<file path="config.mk">
export PLATFORM = ihp-sg13g2
export DESIGN_NAME = fpu_add_reduce
export DESIGN_NICKNAME = d
export VERILOG_FILES = /design/src/rtl/fpu_add_reduce_pkg.sv /design/src/rtl/fpu_add_reduce.sv
export SDC_FILE = /design/constraint.sdc
export NUM_CORES = 1
export LEC_CHECK = 0
export BUFFER_PORTS_ARGS = -buffer_cell sg13g2_buf_2
export CORE_MARGIN = 20
export CORE_UTILIZATION = 49
export CTS_CLUSTER_SIZE = 8
export DETAILED_ROUTE_END_ITERATION = 10
export GPL_ROUTABILITY_DRIVEN = 0
export PLACE_DENSITY = 0.87
export SLEW_MARGIN = 10
export SYNTH_ARGS = -nofsm -noshare
export SYNTH_HDL_FRONTEND = slang
export SYNTH_SLANG_ARGS = --single-unit
</file>
<file path="constraint.sdc">
create_clock -name aclk -period 1.5 [get_ports aclk]
set_clock_uncertainty 0.15 [all_clocks]
set_input_delay 0.225 -clock aclk [delete_from_list [all_inputs] [get_ports aclk]]
set_output_delay 0.225 -clock aclk [all_outputs]
set_load 0.01 [all_outputs]
</file>
<file path="src/rtl/fpu_add_reduce_pkg.sv">
// Shared types and constants for the streaming binary32 sum-reduction sequencer.
package fpu_add_reduce_pkg;

  typedef enum logic [1:0] {
    IDLE  = 2'd0,
    ISSUE = 2'd1,
    WAIT  = 2'd2,
    OUT   = 2'd3
  } state_t;

  localparam int FP32_W = 32;
  localparam logic [FP32_W-1:0] FP32_POS_ZERO = 32'h0000_0000;

endpackage

</file>
<file path="src/rtl/fpu_add_reduce.sv">
// Packet sum-reduction initiator for an external FPUAdd: issues acc+x per element,
// waits for each result (with timeout) and emits the packet sum on an AXI-stream master.
module fpu_add_reduce
  import fpu_add_reduce_pkg::*;
#(
  parameter int TIMEOUT_CYCLES = 64,
  parameter int CNT_W          = 16
) (
  input  logic              aclk,
  input  logic              aresetn,
  input  logic [31:0]       s_axis_tdata,
  input  logic              s_axis_tvalid,
  output logic              s_axis_tready,
  input  logic              s_axis_tlast,
  output logic [31:0]       fpu_a_tdata,
  output logic              fpu_a_tvalid,
  output logic [31:0]       fpu_b_tdata,
  output logic              fpu_b_tvalid,
  input  logic              fpu_result_tvalid,
  input  logic [31:0]       fpu_result_tdata,
  output logic [31:0]       m_axis_tdata,
  output logic              m_axis_tvalid,
  input  logic              m_axis_tready,
  output logic              m_axis_tuser,
  output logic [CNT_W-1:0]  m_axis_count,
  output logic              err_timeout,
  output logic              err_spurious
);

  localparam int TMR_W = (TIMEOUT_CYCLES > 2) ? $clog2(TIMEOUT_CYCLES) : 1;
  localparam logic [TMR_W-1:0] TMR_LAST = TMR_W'(TIMEOUT_CYCLES - 1);
  localparam logic [CNT_W-1:0] CNT_MAX  = {CNT_W{1'b1}};

  state_t              state_r;
  state_t              state_next_s;
  logic [FP32_W-1:0]   acc_r;
  logic [FP32_W-1:0]   x_r;
  logic                last_r;
  logic [CNT_W-1:0]    count_r;
  logic                pkt_err_r;
  logic [TMR_W-1:0]    timer_r;
  logic                op_tvalid_r;
  logic                m_tvalid_r;
  logic                err_timeout_r;
  logic                err_spurious_r;

  logic                accept_s;
  logic                result_take_s;
  logic                timeout_s;
  logic                out_hs_s;

  // Next-state and per-cycle event decode
  always_comb begin
    state_next_s  = state_r;
    accept_s      = 1'b0;
    result_take_s = 1'b0;
    timeout_s     = 1'b0;
    out_hs_s      = 1'b0;
    case (state_r)
      IDLE: begin
        if (s_axis_tvalid) begin
          accept_s     = 1'b1;
          state_next_s = ISSUE;
        end else begin
          state_next_s = IDLE;
        end
      end
      ISSUE: begin
        state_next_s = WAIT;
      end
      WAIT: begin
        if (fpu_result_tvalid) begin
          result_take_s = 1'b1;
          state_next_s  = last_r ? OUT : IDLE;
        end else if (timer_r == TMR_LAST) begin
          // Abandon the element and close the packet with what has been summed.
          timeout_s    = 1'b1;
          state_next_s = OUT;
        end else begin
          state_next_s = WAIT;
        end
      end
      OUT: begin
        if (m_axis_tready) begin
          out_hs_s     = 1'b1;
          state_next_s = IDLE;
        end else begin
          state_next_s = OUT;
        end
      end
      default: begin
        state_next_s = IDLE;
      end
    endcase
  end

  // State register
  always_ff @(posedge aclk or negedge aresetn) begin
    if (!aresetn) begin
      state_r <= IDLE;
    end else begin
      state_r <= state_next_s;
    end
  end

  // Element latch, wait timer, accumulator, counter and packet error bit
  always_ff @(posedge aclk or negedge aresetn) begin
    if (!aresetn) begin
      x_r       <= FP32_POS_ZERO;
      last_r    <= 1'b0;
      timer_r   <= {TMR_W{1'b0}};
      acc_r     <= FP32_POS_ZERO;
      count_r   <= {CNT_W{1'b0}};
      pkt_err_r <= 1'b0;
    end else begin
      if (accept_s) begin
        x_r    <= s_axis_tdata;
        last_r <= s_axis_tlast;
      end
      if (state_r == ISSUE) begin
        timer_r <= {TMR_W{1'b0}};
      end else if (state_r == WAIT) begin
        timer_r <= timer_r + {{(TMR_W-1){1'b0}}, 1'b1};
      end
      if (result_take_s) begin
        acc_r   <= fpu_result_tdata;
        count_r <= (count_r == CNT_MAX) ? CNT_MAX : count_r + {{(CNT_W-1){1'b0}}, 1'b1};
      end else if (out_hs_s) begin
        acc_r   <= FP32_POS_ZERO;
        count_r <= {CNT_W{1'b0}};
      end
      if (timeout_s) begin
        pkt_err_r <= 1'b1;
      end else if (out_hs_s) begin
        pkt_err_r <= 1'b0;
      end
    end
  end

  // Registered valids and sticky error flags
  always_ff @(posedge aclk or negedge aresetn) begin
    if (!aresetn) begin
      op_tvalid_r    <= 1'b0;
      m_tvalid_r     <= 1'b0;
      err_timeout_r  <= 1'b0;
      err_spurious_r <= 1'b0;
    end else begin
      op_tvalid_r <= (state_next_s == ISSUE);
      m_tvalid_r  <= (state_next_s == OUT);
      if (timeout_s) begin
        err_timeout_r <= 1'b1;
      end
      // Any result outside WAIT is stale or unsolicited and is dropped.
      if (fpu_result_tvalid && (state_r != WAIT)) begin
        err_spurious_r <= 1'b1;
      end
    end
  end

  assign s_axis_tready = (state_r == IDLE);
  assign fpu_a_tdata   = acc_r;
  assign fpu_b_tdata   = x_r;
  assign fpu_a_tvalid  = op_tvalid_r;
  assign fpu_b_tvalid  = op_tvalid_r;
  assign m_axis_tdata  = acc_r;
  assign m_axis_tvalid = m_tvalid_r;
  assign m_axis_tuser  = pkt_err_r;
  assign m_axis_count  = count_r;
  assign err_timeout   = err_timeout_r;
  assign err_spurious  = err_spurious_r;

endmodule

</file>
==> results of run 1 <==
==> sequential cells by signal, indices dropped and copies added (netlist names) <==
signal,flops
err_spurious,1
err_timeout,1
fpu_a_tdata,32
fpu_a_tvalid,1
fpu_b_tdata,32
last_r,1
m_axis_count,16
m_axis_tuser,1
m_axis_tvalid,1
state_r,2
timer_r,6
==> synthesized netlist by cell type (2+ instances only) <==
library cell / number
a221oi_1: 3
nand3b_1: 2
nand2b_1: 3
nor2b_1: 7
nand3_1: 9
a21oi_1: 15
nor3_1: 11
nand2_1: 13
dfrbpq_1: 94
mux2_1: 35
a21o_1: 2
nor4_1: 2
nor4_2: 3
nand4_1: 6
and2_1: 6
a22oi_1: 33
inv_1: 46
o21ai_1: 13
buf_1: 48
nor2_1: 10
==> cell families after synthesis <==
family,Yosys count
simple gates,76
flops,94
buf+inv,95
compound gates,66
mux,35
==> layout by cell type, fill, tap and decap left out, types with 7 or more instances in the layout <==
cell and n:
a21oi_1 15, mux2_1 35, o21ai_1 13, inv_1 48, dfrbpq_1 94, nor2_1 10
buf_2 194, nor3_1 11, nand2_1 13, nand3_1 9, a22oi_1 33, dlygate4sd3_1 67
buf_8 19, nor2b_1 7, buf_1 28
==> metal layers <==
layer	share of wire (%)	track usage, %
Metal2	56	29.2
Metal3	40	14.8
Metal4	3.9	0.507
Metal5	0.033	0
==> area by class of cell <==
cell class                      instances  area (µm²)
Sequential cell                        94        4600
Fill cell                             520        3760
Timing Repair Buffer                  295        3170
Multi-Input combinational cell        177        2040
Clock buffer                           17         392
Inverter                               46         250
Clock inverter                          2        10.9
==> power by group through the flow <==
stage	clock [mW]	combinational (mW)	sequential [mW]
2_1_floorplan	0	1.15	5.24
3_3_place_gp	0	2.48	5.13
3_5_place_dp	0	2.56	5.19
4_1_cts	1.42	2.70	5.16
5_1_grt	1.53	2.99	5.28
6_report	1.42	2.80	5.21
==> path summary, 6_finish.rpt <==
path                       depth (start not counted)  slack [ns]                to              start
setup / recovery                                   7        0.08  m_axis_count[10]  fpu_result_tvalid
hold / removal                                     4        0.06        state_r[1]      m_axis_tready
setup reg to reg                                   6        0.08   fpu_a_tdata[11]         state_r[0]
hold reg to reg                                    1        0.14       err_timeout        err_timeout
max in group asynchronous                          4        0.42   fpu_b_tdata[28]            aresetn
min in group asynchronous                          2        0.36   fpu_b_tdata[29]            aresetn
==> metrics by stage <==
step                setup WS [ns]  hold WS (ns)
detailed placement         0.0443         0.131
global placement            0.160         0.129
CTS                        0.0346        0.0512
finish                     0.0767        0.0623
global route              0.00344        0.0590
floorplan                   0.239         0.139
==> what timing repair did <==
item,CTS,global route
setup buffers,0,1
endpoints found under the hold margin,69,0
gates resized for setup,0,2
setup endpoints to repair,0,11
hold buffers,67,0
==> critical path: stages <==
cell and delay [ns]:
dlygate4sd3_1 0.35, buf_2 0.09, nand3b_1 0.08, buf_2 0.14, nor4_2 0.28, nor2b_2 0.22, a221oi_1 0.10
==> impl_metrics.env, run 1 <==
export IMPL_status="complete, but fails checks"
export IMPL_violations="fanout limit"
export IMPL_std_cell_rows=31
export IMPL_dp_hpwl_mm=14.2
export IMPL_worst_path_max_fanout=8
export IMPL_port_buffers=188
export IMPL_drtAntennaViolNets=0
export IMPL_cp_required_ns=1.55
export IMPL_tightest_slew_ns=0.337
export IMPL_min_path_type="in -> reg"
export IMPL_die_x_um=162
export IMPL_p_int_mw=6.88
export IMPL_endpoint_kind="flip-flop"
export IMPL_place_area_um2=8960
export IMPL_fp_dieArea_um2=26100
export IMPL_start_kind="input pin"
export IMPL_grt_max_degree=17
export IMPL_io_pins=189
export IMPL_share_seq_of_total_power_pct=55.3
export IMPL_detail_route_wl_per_cell_um=33.5
export IMPL_core_um2=14200
export IMPL_synth_ff_type="dfrbpq_1"
export IMPL_drv_slew=0
export IMPL_gr_usage_all_layers_pct=10.7
export IMPL_nNetsFinal=701
export IMPL_tap_cells=0
export IMPL_area_growth_pct=44.3
export IMPL_final_core_util_pct=73.6
export IMPL_pwr_share_clk_pct=15.1
export IMPL_yosysTopAreaCellShare_pct=63.5
export IMPL_power_leakage_nw=347
export IMPL_synth_xor_area_share_pct=0
export IMPL_final_layout_size_suffix_gt1_share_pct=35.0
export IMPL_drt_iter0_drc=315
export IMPL_clk_path_buf_depth=2
export IMPL_synth_mux_area_share_pct=8.76
export IMPL_instances_no_fill=631
export IMPL_start_util_pct=51.0
export IMPL_netlist_area_um2=7250
export IMPL_syn_area_per_cell_um2=19.8
export IMPL_grt_pass1_wl_mm=30.4
export IMPL_synth_seq_cells=94
export IMPL_worst_setup_path_type="in -> reg"
export IMPL_syn_num_nets=436
export IMPL_vias=3859
export IMPL_power_frac_comb_pct=29.7
export IMPL_totalPowerFinal_mw=9.43
export IMPL_drtPass1Iterations=4
export IMPL_clk_pin_slew_worst_paths_ns=0.04
export IMPL_wl_metal2_mm=11.8
export IMPL_wirelength_mm=21.1
export IMPL_stdcell_area_um2=10500
export IMPL_period_minus_slack_ns=1.42
export IMPL_wl_metal3_mm=8.45
export IMPL_drv_fanout=1
export IMPL_yosys_warnings=1
export IMPL_synthTopCellsByArea="dfrbpq_1 63%, mux2_1 8.8%, a22oi_1 4.9%"
export IMPL_synth_compound_area_share_pct=9.39
export IMPL_sw_frac_of_total_pct=27.0
export IMPL_power_switching_mw=2.55
export IMPL_vdd_ir_drop_max_uv=8730
export IMPL_finalCritPeriodShare_pct=94.9
export IMPL_via_per_inst=6.12
export IMPL_worstPathArrival_ns=1.48
export IMPL_root_buffer="buf_4"
export IMPL_grt_pass1_vias=3841
export IMPL_cts_buffers=17
export IMPL_drc_errors=0
export IMPL_synthSimpleGateAreaFrac_pct=9.98
export IMPL_finalSetupTns_ns=0
export IMPL_clock_latency_ns=0.33
export IMPL_synth_largest_area_cell="dfrbpq_1"
export IMPL_finalSetupViolations=0
export IMPL_numClockSinks=94
export IMPL_yosysSeqAreaShare_pct=63.5
export IMPL_synthCells=366
export IMPL_antenna_cells=0
export IMPL_power_density_nw_per_um2=900
export IMPL_synth_comb_area_leader="simple AND/OR/NAND/NOR gates"
export IMPL_tritoncts="built"
export IMPL_antenna_found_initial=0
export IMPL_synthDistinctLibCells=25
export IMPL_die_h_um=162
export IMPL_max_freq_mhz=703
export IMPL_max_slew_margin_rel_pct=86.6
export IMPL_maxCapViolCount=0
export IMPL_cts_htree_levels=4
export IMPL_hold_viol=0
export IMPL_placed_cells=544
export IMPL_dr_wl_metal4_um=834
export IMPL_overflow=0
export IMPL_rsz0062_at_grt="no"
Power figures use the tool's default switching activity.
==> run 2: changes to the inputs <==
--- a/config.mk
+++ b/config.mk
@@ -11,7 +11,7 @@
 export CTS_CLUSTER_SIZE = 8
 export DETAILED_ROUTE_END_ITERATION = 10
 export GPL_ROUTABILITY_DRIVEN = 0
-export PLACE_DENSITY = 0.87
+export PLACE_DENSITY = 0.83
 export SLEW_MARGIN = 10
 export SYNTH_ARGS = -nofsm -noshare
 export SYNTH_HDL_FRONTEND = slang
==> impl_metrics.env, run 2 (synthesized netlist as in run 1, its figures left out) <==
export IMPL_vdd_ir_drop_max_uv=7580
export IMPL_antenna_cells=0
export IMPL_pwr_share_clk_pct=15.4
export IMPL_dp_hpwl_mm=14.1
export IMPL_maxCapViolCount=0
export IMPL_std_cell_rows=31
export IMPL_max_slew_margin_rel_pct=87.6
export IMPL_die_x_um=162
export IMPL_drtPass1Iterations=4
export IMPL_tritoncts="built"
export IMPL_rsz0062_at_grt="no"
export IMPL_final_core_util_pct=73.9
export IMPL_worst_setup_path_type="reg -> reg"
export IMPL_critPathLaunch="state_r[0]"
export IMPL_fp_dieArea_um2=26100
export IMPL_vias=3851
export IMPL_max_freq_mhz=712
export IMPL_grt_pass1_wl_mm=30.7
export IMPL_grt_pass1_vias=3835
export IMPL_numClockSinks=94
export IMPL_cp_endpoint="fpu_a_tdata[0]"
export IMPL_tightest_slew_ns=0.311
export IMPL_stdcell_area_um2=10500
export IMPL_start_kind="flip-flop"
export IMPL_power_frac_comb_pct=29.2
export IMPL_r2r_start="state_r[0]"
export IMPL_drc_errors=0
export IMPL_core_um2=14200
export IMPL_violations="fanout limit"
export IMPL_p_int_mw=6.89
export IMPL_status="complete, but fails checks"
export IMPL_layout_common_cells="194 x buf_2, 94 x dfrbpq_1, 67 x dlygate4sd3_1, 48 x inv_1, 35 x mux2_1"
export IMPL_clock_latency_ns=0.33
export IMPL_worstPathArrival_ns=1.46
export IMPL_drv_slew=0
export IMPL_clk_path_buf_depth=2
export IMPL_fillCellCount=550
export IMPL_place_area_um2=9020
export IMPL_r2r_cells=7
export IMPL_detail_route_wl_per_cell_um=33.0
export IMPL_overflow=0
export IMPL_wl_metal3_mm=7.96
export IMPL_sw_frac_of_total_pct=26.8
export IMPL_dr_wl_metal4_um=942
export IMPL_port_buffers=188
export IMPL_cp_required_ns=1.56
export IMPL_worst_path_max_fanout=8
export IMPL_finalSetupTns_ns=0
export IMPL_via_per_inst=6.05
export IMPL_wl_metal2_mm=12.1
export IMPL_drt_iter0_drc=315
export IMPL_start_util_pct=51.0
export IMPL_cts_setup_buffers=0
export IMPL_root_buffer="buf_4"
export IMPL_finalCritPeriodShare_pct=93.6
export IMPL_power_leakage_nw=338
export IMPL_power_switching_mw=2.52
export IMPL_final_layout_size_suffix_gt1_share_pct=34.7
export IMPL_area_growth_pct=44.9
export IMPL_endpoint_kind="flip-flop"
export IMPL_die_h_um=162
export IMPL_gr_usage_all_layers_pct=10.7
export IMPL_antenna_found_initial=0
export IMPL_share_seq_of_total_power_pct=55.4
export IMPL_cts_buffers=17
export IMPL_min_path_type="in -> reg"
export IMPL_rr_endpoint="fpu_a_tdata[0]"
export IMPL_clk_pin_slew_worst_paths_ns=0.03
export IMPL_tap_cells=0
export IMPL_io_pins=189
export IMPL_power_density_nw_per_um2=896
export IMPL_wirelength_mm=21.0
export IMPL_final_common_cell="buf_2"
export IMPL_grt_max_degree=17
export IMPL_reg2reg_slack_ns=0.1
export IMPL_nNetsFinal=707
export IMPL_drtAntennaViolNets=0
export IMPL_finalSetupViolations=0
export IMPL_period_minus_slack_ns=1.40
export IMPL_hold_viol=0
export IMPL_cts_repair_resized=0
export IMPL_drv_fanout=1
export IMPL_cts_htree_levels=4
run 2: cell types whose count changed in the layout (fill, tap and decap cells not counted):
cell   before  now
buf_1      28   34
run 2: metal layers:
| metal | up-vias | part of all wire (%) | GRT usage, % |
|---|---|---|---|
| Metal5 | - | 0 | 0 |
| Metal4 | 0 | 4.5 | 0.210 |
| Metal3 | 153 | 38 | 13.9 |
| Metal2 | 1855 | 58 | 31.1 |
| Metal1 | 1843 | - | - |
run 2: worst min-delay path by stage:
| stage | slack [ns] | cells past startpoint | from | endpoint |
|---|---|---|---|---|
| global route | 0.07 | 4 | m_axis_tready | state_r[1] |
| global placement | 0.13 | 1 | err_timeout | err_timeout |
| CTS | 0.06 | 4 | m_axis_tready | state_r[1] |
| floorplan | 0.14 | 1 | err_timeout | err_timeout |
| detailed placement | 0.13 | 1 | err_timeout | err_timeout |
| finish | 0.07 | 4 | m_axis_tready | state_r[1] |
run 2: repair_timing:
item	4_1_cts	5_1_grt
setup endpoints to repair	0	0
hold buffers	67	0
hold endpoints to repair	69	0
run 2: metrics by stage:
stage	hold slack (ns)	power, mW	setup WS (ns)	std cells
6_report	0.0688	9.42	0.0955	637
5_1_grt	0.0728	9.80	0.00555	637
4_1_cts	0.0600	9.27	0.120	637
3_5_place_dp	0.128	7.75	0.132	551
3_3_place_gp	0.126	7.63	0.192	551
2_1_floorplan	0.139	6.39	0.239	366
run 2: layout make-up:
type / count / area (µm²) / area share [%]
flip-flops and latches: 94 / 4600 / 43.8
multi-input cells: 177 / 2040 / 19.4
inverters: 46 / 250 / 2.38
repair buffers: 301 / 3220 / 30.6
clock buffers: 17 / 392 / 3.73
clock inverters: 2 / 10.9 / 0.104
run 2: critical path, stage by stage (launching register included):
cell and delay [ns]:
dfrbpq_1 0.23, buf_1 0.16, nand2b_1 0.15, nor2_1 0.11
buf_8 0.11, buf_1 0.17, a22oi_1 0.14, inv_1 0.06
run 2: power by group through the flow:
stage | clock (mW) | combinational [mW] | sequential [mW]
3_5_place_dp | 0 | 2.55 | 5.20
4_1_cts | 1.43 | 2.68 | 5.16
2_1_floorplan | 0 | 1.15 | 5.24
5_1_grt | 1.55 | 2.96 | 5.28
6_report | 1.45 | 2.75 | 5.21
3_3_place_gp | 0 | 2.49 | 5.14
==> run 3: changes to the inputs <==
--- a/config.mk
+++ b/config.mk
@@ -5,14 +5,15 @@
 export SDC_FILE = /design/constraint.sdc
 export NUM_CORES = 1
 export LEC_CHECK = 0
+export ABC_AREA = 1
 export BUFFER_PORTS_ARGS = -buffer_cell sg13g2_buf_2
+export CAP_MARGIN = 10
 export CORE_MARGIN = 20
 export CORE_UTILIZATION = 49
 export CTS_CLUSTER_SIZE = 8
 export DETAILED_ROUTE_END_ITERATION = 10
 export GPL_ROUTABILITY_DRIVEN = 0
 export PLACE_DENSITY = 0.83
-export SLEW_MARGIN = 10
 export SYNTH_ARGS = -nofsm -noshare
 export SYNTH_HDL_FRONTEND = slang
 export SYNTH_SLANG_ARGS = --single-unit
==> impl_metrics.env, run 3 <==
export IMPL_tritoncts="built"
export IMPL_tap_cells=0
export IMPL_fp_dieArea_um2=26800
export IMPL_reg2reg_slack_ns=-0.06
export IMPL_hold_viol=0
export IMPL_maxCapViolCount=0
export IMPL_violations="fanout limit, setup timing"
export IMPL_clock_latency_ns=0.33
export IMPL_wirelength_mm=19.4
export IMPL_finalCritPeriodShare_pct=104
export IMPL_gr_usage_all_layers_pct=9.67
export IMPL_worstPathArrival_ns=1.63
export IMPL_drv_slew=0
export IMPL_finalSetupViolations=14
export IMPL_final_layout_size_suffix_gt1_share_pct=33.7
export IMPL_tightest_slew_ns=0.248
export IMPL_synthCells=421
export IMPL_dpl_worst_slack_ns=-0.0795
export IMPL_drtAntennaViolNets=0
export IMPL_grt_pass1_wl_mm=28.7
export IMPL_grt_max_degree=17
export IMPL_cts_buffers=17
export IMPL_synth_most_common_cell="nand2_1"
export IMPL_via_per_inst=5.28
export IMPL_syn_num_nets=491
export IMPL_drtPass1Iterations=4
export IMPL_worst_path_max_fanout=2
export IMPL_synth_ff_type="dfrbpq_1"
export IMPL_synthDistinctLibCells=19
export IMPL_die_x_um=164
export IMPL_final_core_util_pct=76.2
export IMPL_start_kind="flip-flop"
export IMPL_r2r_cells=14
export IMPL_yosysSeqAreaShare_pct=61.5
export IMPL_netlist_area_um2=7490
export IMPL_detail_route_wl_per_cell_um=26.9
export IMPL_yosys_warnings=1
export IMPL_core_um2=14500
export IMPL_clk_pin_slew_worst_paths_ns=0.04
export IMPL_power_leakage_nw=317
export IMPL_grt_pass1_vias=3854
export IMPL_cts_htree_levels=4
export IMPL_io_pins=189
export IMPL_rsz0062_at_grt="yes"
export IMPL_endpoint_kind="flip-flop"
export IMPL_port_buffers=188
export IMPL_rr_endpoint="m_axis_count[9]"
export IMPL_yosys_top_cells_count="100 x nand2_1, 94 x dfrbpq_1, 57 x inv_1, 45 x buf_1, 38 x o21ai_1"
export IMPL_final_common_cell="buf_2"
export IMPL_finalSetupTns_ns=-0.634
export IMPL_antenna_cells=0
export IMPL_totalPowerFinal_mw=9.24
export IMPL_synth_largest_area_cell="dfrbpq_1"
export IMPL_cp_required_ns=1.57
export IMPL_clk_path_buf_depth=2
export IMPL_critPathLaunch="m_axis_count[0]"
export IMPL_synth_seq_cells=94
export IMPL_drv_fanout=1
export IMPL_min_path_type="in -> async"
export IMPL_overflow=0
export IMPL_yosysTopAreaCellShare_pct=61.5
export IMPL_layout_common_cells="192 x buf_2, 91 x dfrbpq_1, 82 x nand2_1, 68 x dlygate4sd3_1, 65 x buf_1"
export IMPL_drt_iter0_drc=222
export IMPL_nNetsFinal=781
export IMPL_die_h_um=164
export IMPL_synthTopCellsByArea="dfrbpq_1 62%, nand2_1 9.7%, mux2_1 8.0%"
export IMPL_start_util_pct=51.8
export IMPL_max_slew_margin_rel_pct=90.1
export IMPL_numClockSinks=94
export IMPL_std_cell_rows=31
export IMPL_area_growth_pct=47.2
export IMPL_max_freq_mhz=639
export IMPL_r2r_start="m_axis_count[0]"
export IMPL_cp_endpoint="m_axis_count[9]"
export IMPL_period_minus_slack_ns=1.56
export IMPL_vdd_ir_drop_max_uv=14200
export IMPL_vias=3820
export IMPL_drc_errors=0
export IMPL_root_buffer="buf_4"
export IMPL_antenna_found_initial=0
export IMPL_postLayoutSetupSlackWorst_ns=-0.0644
export IMPL_power_density_nw_per_um2=839
export IMPL_worst_setup_path_type="reg -> reg"
export IMPL_syn_area_per_cell_um2=17.8
export IMPL_status="complete, but fails checks"
export IMPL_dp_hpwl_mm=13.8
==> run 3: changes by cell type after synthesis, moves of 4 or more <==
cell,before,now
a21oi_1,15,9
xnor2_1,0,10
nor2b_1,7,0
nand2_1,13,100
a22oi_1,33,0
nor3_1,11,3
o21ai_1,13,38
and2_1,6,0
nand3_1,9,3
inv_1,46,57
nor2_1,10,14
==> run 3: power by group <==
| part | internal, mW | switching (mW) |
|---|---|---|
| logic | 1.32 | 1.32 |
| clock network | 0.897 | 0.615 |
| registers | 4.69 | 0.399 |
==> run 3: layout make-up <==
cell class	count	area (µm²)
Inverter	57	316
Multi-Input combinational cell	223	2290
Sequential cell	94	4610
Timing Repair Buffer	318	3320
Clock inverter	2	10.9
Clock buffer	29	479
Fill cell	573	3430
==> run 3: routing by layer <==
metal	vias up	GRT usage, %	routed length [µm]
Metal1	1963	-	-
Metal2	1745	27.3	11300
Metal3	112	13.1	7650
Metal4	0	0	501
Metal5	-	0	0
==> run 3: logic make-up (layout without fill, tap and decap cells) <==
family                 count (synthesis)  count (layout)  synth area share, %
AO/OA/AOI/OAI                         48              48                 5.87
XOR/XNOR                              10              10                 1.94
buffers and inverters                104             406                 9.02
flip-flops                            94              94                 61.5
multiplexers                          33              33                 8.00
AND/OR/NAND/NOR                      132             132                 13.7
==> run 3: worst max-delay path, stage by stage, from the launching register on <==
cell and delay, ns:
dfrbpq_2 0.19, nand2_2 0.06, nor3_2 0.09, nand4_1 0.16
nor3_2 0.11, buf_1 0.10, buf_1 0.08, buf_1 0.07
buf_1 0.06, buf_1 0.06, buf_1 0.07, xnor2_1 0.09
nand2_2 0.07, nand2_2 0.03, nand2_1 0.05
==> run 3: how the worst min path moves through the flow <==
| stage | cells past startpoint | from | slack [ns] | endpoint |
|---|---|---|---|---|
| 2_1_floorplan | 1 | timer_r[5] | 0.11 | timer_r[5] |
| 3_3_place_gp | 1 | err_timeout | 0.12 | err_timeout |
| 3_5_place_dp | 1 | err_spurious | 0.13 | err_spurious |
| 4_1_cts | 2 | aresetn | 0.1 | m_axis_count[12] |
| 5_1_grt | 2 | aresetn | 0.11 | m_axis_count[12] |
| 6_report | 2 | aresetn | 0.12 | m_axis_count[12] |
==> run 3: stage by stage <==
| stage | hold slack (ns) | cell area [µm²] | instances |
|---|---|---|---|
| floorplan | 0.111 | 7490 | 421 |
| global placement | 0.123 | 9260 | 616 |
| detailed placement | 0.132 | 9260 | 616 |
| CTS | 0.0974 | 11000 | 724 |
| global route | 0.107 | 11000 | 723 |
| finish | 0.121 | 11000 | 723 |
==> run 3: timing repair <==
item	CTS	global route
setup buffers	9	1
endpoints found under the setup margin	14	48
hold endpoints to repair	68	0
hold buffers	68	0
pin swaps	1	4
resized for setup	10	17
